File: src/rtl/banco_pkg.sv
// banco_pkg: shared register-bank constants and a modular-add helper for round-robin indexing.
package banco_pkg;
    localparam int REG_AW = 5;
    localparam int REG_DW = 32;
    localparam logic [REG_AW-1:0] REG_ZERO = 5'd0;

    function automatic int wrap_add(input int base, input int k, input int n);
        return (base + k >= n) ? base + k - n : base + k;
    endfunction
endpackage

File: src/rtl/rr_arbiter.sv
// rr_arbiter: picks the first asserted request at or after ptr (wrapping); pure combinational.
module rr_arbiter
    import banco_pkg::*;
#(
    parameter int NREQ = 2,
    parameter int PW = $clog2(NREQ)
) (
    input  logic [NREQ-1:0] req,
    input  logic [PW-1:0]   ptr,
    output logic [NREQ-1:0] grant,
    output logic [PW-1:0]   idx,
    output logic            found
);
    logic [PW-1:0] j;

    // Scan farthest-first so the slot closest to ptr is the last, winning, assignment.
    always_comb begin
        grant = '0;
        idx = '0;
        found = 1'b0;
        j = '0;
        for (int k = NREQ - 1; k >= 0; k--) begin
            j = PW'(wrap_add(int'(ptr), k, NREQ));
            if (req[j]) begin
                grant = NREQ'(1) << j;
                idx = j;
                found = 1'b1;
            end
        end
    end
endmodule

File: src/rtl/banco_write_arbiter.sv
// banco_write_arbiter: round-robin share of the register-bank write port with one registered
// output stage, $zero suppression and a pending-write bitmap for hazard checks.
module banco_write_arbiter
    import banco_pkg::*;
#(
    parameter int NREQ = 2,
    parameter int AW = REG_AW,
    parameter int DW = REG_DW
) (
    input  logic               clk,
    input  logic               rst_n,
    input  logic               hold,
    input  logic [NREQ-1:0]    req_valid,
    output logic [NREQ-1:0]    req_ready,
    input  logic [NREQ*AW-1:0] req_addr,
    input  logic [NREQ*DW-1:0] req_data,
    output logic               RegWrite,
    output logic [AW-1:0]      WriteRegister,
    output logic [DW-1:0]      WriteData,
    output logic [2**AW-1:0]   pend_mask
);
    localparam int PW = $clog2(NREQ);

    logic [PW-1:0]   rr_ptr;
    logic [PW-1:0]   idx;
    logic            found;
    logic            arb_en;
    logic [AW-1:0]   sel_addr;
    logic [DW-1:0]   sel_data;

    assign arb_en = rst_n & ~hold;

    rr_arbiter #(.NREQ(NREQ)) u_rr (
        .req   (req_valid & {NREQ{arb_en}}),
        .ptr   (rr_ptr),
        .grant (req_ready),
        .idx   (idx),
        .found (found)
    );

    assign sel_addr = req_addr[idx*AW +: AW];
    assign sel_data = req_data[idx*DW +: DW];

    always_ff @(posedge clk) begin
        if (!rst_n) begin
            RegWrite <= 1'b0;
            WriteRegister <= '0;
            WriteData <= '0;
            rr_ptr <= '0;
        end else begin
            RegWrite <= found && (sel_addr != AW'(REG_ZERO));
            if (found) begin
                WriteRegister <= sel_addr;
                WriteData <= sel_data;
                rr_ptr <= PW'(wrap_add(int'(idx), 1, NREQ));
            end
        end
    end

    // The output-stage term is masked in reset so the bitmap shows only live requests then.
    always_comb begin
        pend_mask = '0;
        for (int i = 0; i < NREQ; i++)
            if (req_valid[i]) pend_mask[req_addr[i*AW +: AW]] = 1'b1;
        if (rst_n && RegWrite) pend_mask[WriteRegister] = 1'b1;
        pend_mask[0] = 1'b0;
    end
endmodule
File: config.mk
export PLATFORM = ihp-sg13g2
export DESIGN_NAME = banco_write_arbiter
export DESIGN_NICKNAME = d
export VERILOG_FILES = /design/src/rtl/banco_pkg.sv /design/src/rtl/rr_arbiter.sv /design/src/rtl/banco_write_arbiter.sv
export SDC_FILE = /design/constraint.sdc
export NUM_CORES = 1
export LEC_CHECK = 0
export BUFFER_PORTS_ARGS = -buffer_cell sg13g2_buf_2
export CAP_MARGIN = 40
export CORE_ASPECT_RATIO = 0.75
export CORE_MARGIN = 30
export CORE_UTILIZATION = 28
export CTS_CLUSTER_SIZE = 5
export DETAILED_ROUTE_END_ITERATION = 7
export GPL_TIMING_DRIVEN = 0
export SKIP_LAST_GASP = 1
export SYNTH_ARGS = -nofsm -noshare
export SYNTH_HDL_FRONTEND = slang
export SYNTH_HIERARCHICAL = 1
export SYNTH_SLANG_ARGS = --single-unit
File: constraint.sdc
create_clock -name clk -period 3.45 [get_ports clk]
set_clock_uncertainty 0.1 [all_clocks]
set_input_delay 0.345 -clock clk [delete_from_list [all_inputs] [get_ports clk]]
set_output_delay 0.345 -clock clk [all_outputs]
set_load 0.02 [all_outputs]
==> impl_metrics.yaml, run 1 <==
power_and_ir_drop:
  p_leak_nw: 857
  vdd_drop_max_mv: 1.76
  p_per_area_nw_per_um2: 152
setup_path:
  worstPathArrival_ns: 1.34
  critPathKind: "input port to primary output"
  crit_required_ns: 3.00
  crit_chain: "buf_2 > buf_8 > buf_1 > nand3b_1 > buf_2 > nor3_1 > or3_1 > buf_2"
  endpoint_kind: "primary output"
  cpMaxStageDelayCell: "buf_1"
  crit_top_cell: "buf_2"
  cp_max_fo: 8
  cpPeakStageDelay_ns: 0.18
  startpoint_type: "input port"
  r2r_slack_ns: 1.97
detailed_routing:
  wirelength_mm: 20.0
  wl_metal3_mm: 8.52
  first_pass_iters: 4
  drt-metal2-wl_mm: 10.8
  wl_per_cell_um: 33.7
  drc: 0
  wl_metal4_um: 614
  first_iter_violations: 237
  avgViaCountPerCell: 5.63
  antenna_left: 0
  via_count: 3336
clock_network:
  clockBufferDepth: 2
  htreeDepth: 3
  hold_buffers: 0
  clk_pin_slew_ns: 0.03
  cts_setup_buffers: 0
  cts_root_buf: "buf_8"
  cts_num_sinks: 39
  clk_latency_ns: 0.17
  numCtsBuffers: 9
  cts_tree: "done"
  cts_resized: 0
synth:
  synth_common_cells: "mux2_1 (74), nor3_1 (49), and2_1 (41), dfrbpq_1 (39), or3_1 (31)"
  synthesis.area_um2: 6030
  ys_types: 27
  yosysMostFrequentCell: "mux2_1"
  netlist_instances: 379
  yosysWarnings: 4
  yosysSeqAreaShare: 0.317
  yosysTopAreaCellShare: 0.317
  synth-seq-cells: 39
  synth_area_leader_cell: "dfrbpq_1"
  synth.avg_cell_area_um2: 15.9
  ys_dominant_reg_cell: "dfrbpq_1"
  synth_area_leaders: "dfrbpq_1 (32%), mux2_1 (22%), nor3_1 (7.4%), or3_1 (6.5%), and2_1 (6.2%)"
timing:
  slew_headroom: 0.885
  max_freq_mhz: 562
  min_period_over_period: 0.516
  finalSetupViolations: 0
  worst_slew_pin_slew_ns: 0.288
  finalHoldViolCount: 0
  drv_fanout: 0
  tns_ns: 0
  holdWs_ns: 0.284
  maxSlewViolCount: 0
  rsz0062_at_grt: "false"
  period_needed_ns: 1.78
finish:
  diodes: 0
  fin_nets: 673
  syn_to_final_growth_pct: 32.5
  nFillCells: 1397
  drive_gt1_frac: 0.320
run:
  max-cap-violations: 0
floorplanning:
  die_x_um: 229
  die_y_um: 187
  io_pins: 151
  die-area_um2: 42900
  fp-row-count: 33
  coreArea_um2: 21100
  initial_core_util: 0.286
  nWellTaps: 0
outcome:
  status: "completed"
global_routing:
  grt_start_max_net_pins: 9
  antenna_found_initial: 0
  grt_overflow: 0
  track_usage: 0.0597
  grt_pass1_wl_mm: 27.9
  grt_pass1_vias: 3521
worst_hold_path:
  hp-class: "flop to flop"
place:
  io_buffers: 143
  gp_congestion: 0.575
  place_hpwl_mm: 17.0
worst max-delay path: cells and delay by family:
kind / cells / cell delay (ns)
buffers and inverters: 5 / 0.59
AND/OR/NAND/NOR: 3 / 0.39
power breakdown:
part | switching, W | internal (W)
registers | 0.00000886 | 0.000644
clock network | 0.000121 | 0.000192
logic | 0.000119 | 0.000127
total | 0.000249 | 0.000964
cells by family after synthesis:
family,synth area share
DFF,0.317
other,0.00241
muxes,0.223
buffers and inverters,0.112
AOI/OAI and AO/OA,0.00813
and+or+nand+nor,0.338
final cells by class:
class	count	area (um^2)	area share
timing repair buffer	166	1460	0.183
clock buffer	9	212	0.0266
multi-input combinational	285	3430	0.429
clock inverter	1	5.44	0.000682
inverter	5	27.2	0.00341
tie	40	290	0.0364
sequential	39	1910	0.239
buffer	48	646	0.0809
routing by layer:
layer / share of wire / track usage
Metal4: 0.031 / 0.000730
Metal2: 0.54 / 0.151
Metal3: 0.43 / 0.0938
Metal5: 0.0018 / 0
cells in the final DEF, fill, tap and decap left out, drive strengths merged:
| cell type | Yosys | final |
|---|---|---|
| nor3 | 49 | 49 |
| tielo | 1 | 1 |
| or2 | 4 | 4 |
| nor2 | 30 | 30 |
| dfrbpq | 39 | 39 |
| nand4 | 1 | 1 |
| nor4 | 17 | 17 |
| nand2 | 1 | 1 |
| tiehi | 1 | 39 |
| o21ai | 1 | 1 |
| inv | 5 | 6 |
| nand3b | 14 | 14 |
| and2 | 41 | 41 |
| a21o | 1 | 1 |
| or4 | 1 | 1 |
| mux2 | 74 | 74 |
| a21oi | 3 | 3 |
| nand3 | 6 | 6 |
| nand2b | 10 | 10 |
| nor2b | 1 | 1 |
| buf | 48 | 223 |
| or3 | 31 | 31 |
stage by stage:
| stage | utilization | std cells | setup slack, ns | instance area [um^2] | power, W |
|---|---|---|---|---|---|
| 6_report | 0.379 | 593 | 1.67 | 7980 | 0.00121 |
| 4_1_cts | 0.379 | 593 | 1.67 | 7980 | 0.00123 |
| 3_5_place_dp | 0.368 | 583 | 1.58 | 7770 | 0.000906 |
| 2_1_floorplan | - | 417 | 1.99 | 6300 | 0.000810 |
| 5_1_grt | 0.379 | 593 | 1.61 | 7980 | 0.00126 |
| 3_3_place_gp | 0.361 | 560 | 1.88 | 7600 | 0.000894 |
path summary, 6_finish.rpt:
| path | startpoint | endpoint | cells after the start |
|---|---|---|---|
| max reg2reg | rr_ptr | WriteData[26] | 8 |
| min | WriteData[27] | WriteData[27] | 2 |
| min reg2reg | WriteData[27] | WriteData[27] | 2 |
| max | req_addr[1] | pend_mask[18] | 8 |
sequential cells by signal, summed over array words and instances, names as in the netlist:
signal         flops
RegWrite           1
rr_ptr             1
WriteRegister      5
WriteData         32
Note: power is estimated with default switching activity, not from simulation.
==> run 2: changes to the inputs <==
Clock period 3.45 ns to 1.6 ns, I/O delays scaled along.
==> run 2 against run 1 <==
  * Clock power grew 120%
  * Highest routed layer unchanged
  * Critical endpoint is now WriteData[2]
  * Clock-buffer cell count is the same
  * Sequential cell count is the same
  * Non-clock buffer count is the same
==> impl_metrics.yaml, run 2 (synthesis gave the netlist of run 1 again) <==
outcome:
  status: "completed"
detailed_routing:
  drc: 0
  wl_per_cell_um: 33.7
  antenna_left: 0
  first_iter_violations: 244
  via_count: 3390
  wirelength_mm: 20.0
  first_pass_iters: 4
  avgViaCountPerCell: 5.72
timing:
  period_needed_ns: 1.46
  finalHoldViolCount: 0
  max_freq_mhz: 684
  worst_slew_pin_slew_ns: 0.288
  min_period_over_period: 0.914
  drv_fanout: 0
  tns_ns: 0
  maxSlewViolCount: 0
  rsz0062_at_grt: "false"
  slew_headroom: 0.885
  setup_slack_ns: 0.138
  finalSetupViolations: 0
setup_path:
  r2r_slack_ns: 0.15
  crit_required_ns: 1.56
  r2r_cells: 8
  critPathKind: "input port to flop"
  startpoint_type: "input port"
  r2r-end: "WriteData[2]"
  endpoint_kind: "flop"
  cp_max_fo: 8
  worstPathArrival_ns: 1.42
  r2r-start: "rr_ptr"
place:
  dp_cells: 583
  place_hpwl_mm: 17.0
  dp_slack_ns: -0.0878
  io_buffers: 143
  gp_congestion: 0.575
  dpl_cell_area_um2: 7770
clock_network:
  numCtsBuffers: 9
  htreeDepth: 3
  clk_pin_slew_ns: 0.03
  clk_latency_ns: 0.17
  cts_num_sinks: 39
  cts_setup_buffers: 0
  clockBufferDepth: 2
  cts_tree: "done"
  hold_buffers: 0
  cts_root_buf: "buf_8"
finish:
  fin_area_um2: 7990
  final_common_cell: "buf_2"
  reg_top3: "WriteData x32, WriteRegister x5"
  fin_nets: 673
  drive_gt1_frac: 0.327
  layout.cells.most_common_list: "buf_2 (161), mux2_1 (74), nor3_1 (49)"
  syn_to_final_growth_pct: 32.6
  final_core_util: 0.379
  diodes: 0
  layoutNonFillerInstCount: 593
  largest_reg_flops: 32
  top_register: "WriteData"
floorplanning:
  nWellTaps: 0
  fp-row-count: 33
  die_x_um: 229
  coreArea_um2: 21100
  die_y_um: 187
  initial_core_util: 0.286
  die-area_um2: 42900
  io_pins: 151
global_routing:
  track_usage: 0.0597
  grt_overflow: 0
  grt_pass1_vias: 3521
  antenna_found_initial: 0
  grt_pass1_wl_mm: 27.9
  grt_start_max_net_pins: 9
power_and_ir_drop:
  pwr-share-seq: 0.538
  power_frac_comb: 0.204
  p_per_area_nw_per_um2: 327
  switchingPower_w: 0.000537
  p_leak_nw: 857
  netSwitchingFraction: 0.205
  intPower_w: 0.00208
  vdd_drop_max_mv: 3.78
  power_frac_clock: 0.258
worst_hold_path:
  min_from: "rst_n"
  whs_path_depth: 3
  hp-class: "input port to flop"
  min_to: "rr_ptr"
run:
  max-cap-violations: 0
==> run 2: cell count changes in the layout (fill, tap and decap cells not counted) <==
cell	previous run	this run
buf_1	35	31
buf_2	157	161
==> run 2: cell type report <==
type	count	area [um^2]
clock buffers	9	212
plain buffers	48	646
clock inverters	1	5.44
inverters	5	27.2
fillers	1397	13100
flip-flops and latches	39	1910
repair buffers	166	1470
tie cells	40	290
multi-input cells	285	3430
==> run 2: critical path, cell delays in order <==
cell and delay [ns]:
buf_8 0.06, nor2b_1 0.11, and2_1 0.12, and2_1 0.10, buf_4 0.13, buf_8 0.09, buf_1 0.21, mux2_1 0.23
mux2_1 0.12, and2_1 0.08
==> run 2: timing repair <==
item,in CTS,in global routing
resized for setup,0,4
endpoints found under the hold margin,0,0
setup endpoints to repair,0,15
==> run 2: power by group through the flow <==
| stage | logic, W | registers (W) | clock network, W |
|---|---|---|---|
| 6_report | 0.000533 | 0.00141 | 0.000675 |
| 5_1_grt | 0.000577 | 0.00141 | 0.000738 |
| 4_1_cts | 0.000535 | 0.00141 | 0.000700 |
| 3_5_place_dp | 0.000533 | 0.00142 | 0 |
| 3_3_place_gp | 0.000509 | 0.00142 | 0 |
| 2_1_floorplan | 0.000301 | 0.00144 | 0 |
==> run 2: how the worst max path moves through the flow <==
stage                startpoint  slack (ns)               end  cells past startpoint
4_1_cts        WriteRegister[0]        0.02      pend_mask[4]                      7
3_5_place_dp              rst_n       -0.09  WriteRegister[2]                     10
5_1_grt        WriteRegister[0]        0.03      pend_mask[7]                      7
3_3_place_gp              rst_n        0.22     WriteData[29]                      9
2_1_floorplan             rst_n        0.32  WriteRegister[1]                      9
6_report                  rst_n        0.14      WriteData[2]                     10
==> run 2: layer usage <==
layer	wire, um	track usage
Metal2	10800	0.151
Metal4	658	0.000730
Metal3	8500	0.0938
Metal5	11	0
==> run 2: stage by stage <==
stage	hold WS [ns]	power [W]
2_1_floorplan	0.249	0.00175
3_3_place_gp	0.270	0.00193
3_5_place_dp	0.276	0.00195
4_1_cts	0.130	0.00264
5_1_grt	0.130	0.00273
6_report	0.137	0.00262
==> run 3: changes to the inputs <==
Settings changed: BUFFER_PORTS_ARGS -buffer_cell sg13g2_buf_2 to default, DONT_BUFFER_PORTS from default to 1.
==> run 3 against run 2 <==
  * Clock power rose by 0.6%
  * Maximum frequency fell by 3.4%
  * Final cell count fell by 24%
  * Combinational power fell by 28%
  * First-iteration DRC count fell by 27%
  * Global-route usage fell by 0.31 points
  * Clock-buffer cell count did not move
  * Critical endpoint is now pend_mask[20]
==> impl_metrics.yaml, run 3 (synthesis gave the netlist of run 1 again) <==
power_and_ir_drop:
  power_frac_clock: 0.270
  vdd_drop_max_mv: 4.67
  totalPowerFinal_w: 0.00252
  pwr-share-seq: 0.578
  p_per_area_nw_per_um2: 375
  power_frac_comb: 0.152
  netSwitchingFraction: 0.203
  switchingPower_w: 0.000512
  intPower_w: 0.00200
  p_leak_nw: 928
clock_network:
  clk_pin_slew_ns: 0.03
  cts_resized: 4
  cts_num_sinks: 39
  cts_setup_buffers: 0
  cts_tree: "done"
  cts_root_buf: "buf_8"
  clk_latency_ns: 0.17
  numCtsBuffers: 9
  hold_buffers: 0
  htreeDepth: 3
  clockBufferDepth: 2
setup_path:
  endpoint_kind: "primary output"
  crit_required_ns: 1.34
  cp_max_fo: 8
  startpoint_type: "flop"
  critPathKind: "flop to primary output"
  worstPathArrival_ns: 1.25
floorplanning:
  fp-row-count: 33
  die_y_um: 187
  io_pins: 151
  initial_core_util: 0.286
  die-area_um2: 42900
  die_x_um: 229
  nWellTaps: 0
  coreArea_um2: 21100
detailed_routing:
  antenna_left: 0
  wl_metal4_um: 856
  drt-metal2-wl_mm: 9.67
  via_count: 3023
  wirelength_mm: 18.9
  avgViaCountPerCell: 6.72
  first_iter_violations: 179
  wl_metal3_mm: 8.35
  wl_per_cell_um: 42.0
  first_pass_iters: 5
  drc: 0
place:
  place_hpwl_mm: 16.0
  dp_slack_ns: -0.103
  io_buffers: 0
  gp_congestion: 0.570
run:
  max-cap-violations: 0
finish:
  largest_reg_flops: 32
  layout.cells.most_common_list: "mux2_1 (74), nor3_1 (49), and2_1 (41)"
  reg_top3: "WriteData x32, WriteRegister x5"
  final_common_cell: "mux2_1"
  nFillCells: 1415
  top_register: "WriteData"
  diodes: 0
  fin_nets: 530
  drive_gt1_frac: 0.120
  syn_to_final_growth_pct: 11.2
timing:
  period_needed_ns: 1.51
  max_freq_mhz: 661
  finalSetupViolations: 0
  setup_slack_ns: 0.0862
  maxSlewViolCount: 0
  min_period_over_period: 0.946
  rsz0062_at_grt: "false"
  slew_headroom: 0.874
  finalHoldViolCount: 0
  drv_fanout: 0
  holdWs_ns: 0.117
  worst_slew_pin_slew_ns: 0.315
global_routing:
  antenna_found_initial: 0
  grt_pass1_wl_mm: 25.7
  track_usage: 0.0566
  grt_util_metal4: 0.00365
  metal2_usage: 0.135
  gr-usage-metal3: 0.0927
  busiest_layer: "Metal2"
  grt_start_max_net_pins: 9
  grt_overflow: 0
  grt_pass1_vias: 3062
worst_hold_path:
  hp-class: "input port to flop"
outcome:
  status: "completed"
run 3: cell types whose count changed in the layout (fill, tap and decap cells not counted), sizes merged:
cell  before  now
buf      223   80
run 3: final timing paths:
kind / from / endpoint / slack, ns / cells past startpoint
setup / recovery: WriteRegister[1] / pend_mask[20] / 0.09 / 6
hold / removal: req_addr[0] / RegWrite / 0.12 / 3
setup reg to reg: rr_ptr / WriteData[28] / 0.13 / 8
hold reg to reg: rr_ptr / rr_ptr / 0.28 / 3
run 3: per-layer routing:
| layer | vias up | part of all wire |
|---|---|---|
| Metal1 | 1457 | - |
| Metal2 | 1420 | 0.51 |
| Metal3 | 142 | 0.44 |
| Metal4 | 4 | 0.045 |
| Metal5 | - | 0.0011 |
run 3: cell type report:
cell class	count	area, um^2	share of cell area
buffer	48	646	0.0964
clock buffer	9	212	0.0317
clock inverter	1	5.44	0.000813
inverter	5	29.0	0.00433
multi-input combinational	285	3430	0.512
sequential	39	1920	0.286
tie	40	290	0.0433
timing repair buffer	23	171	0.0255
run 3: through the flow:
| step | setup TNS (ns) | cell area [um^2] | cells | util |
|---|---|---|---|---|
| 6_report | 0 | 6700 | 450 | 0.318 |
| 4_1_cts | 0 | 6690 | 450 | 0.318 |
| 3_5_place_dp | -1.62 | 6470 | 440 | 0.307 |
| 5_1_grt | 0 | 6700 | 450 | 0.318 |
| 2_1_floorplan | 0 | 6300 | 417 | - |
| 3_3_place_gp | 0 | 6300 | 417 | 0.299 |
run 3: critical path: stages (launching register included):
cell	delay, ns
dfrbpq_2	0.24
nand3b_1	0.14
buf_4	0.12
buf_16	0.08
buf_1	0.15
nor3_1	0.16
or3_1	0.18
run 3: power groups by stage:
stage / Clock (W) / Combinational (W) / Sequential (W)
finish: 0.000679 / 0.000383 / 0.00145
global route: 0.000742 / 0.000416 / 0.00146
CTS: 0.000697 / 0.000382 / 0.00146
detailed placement: 0 / 0.000380 / 0.00147
global placement: 0 / 0.000359 / 0.00147
floorplan: 0 / 0.000301 / 0.00144
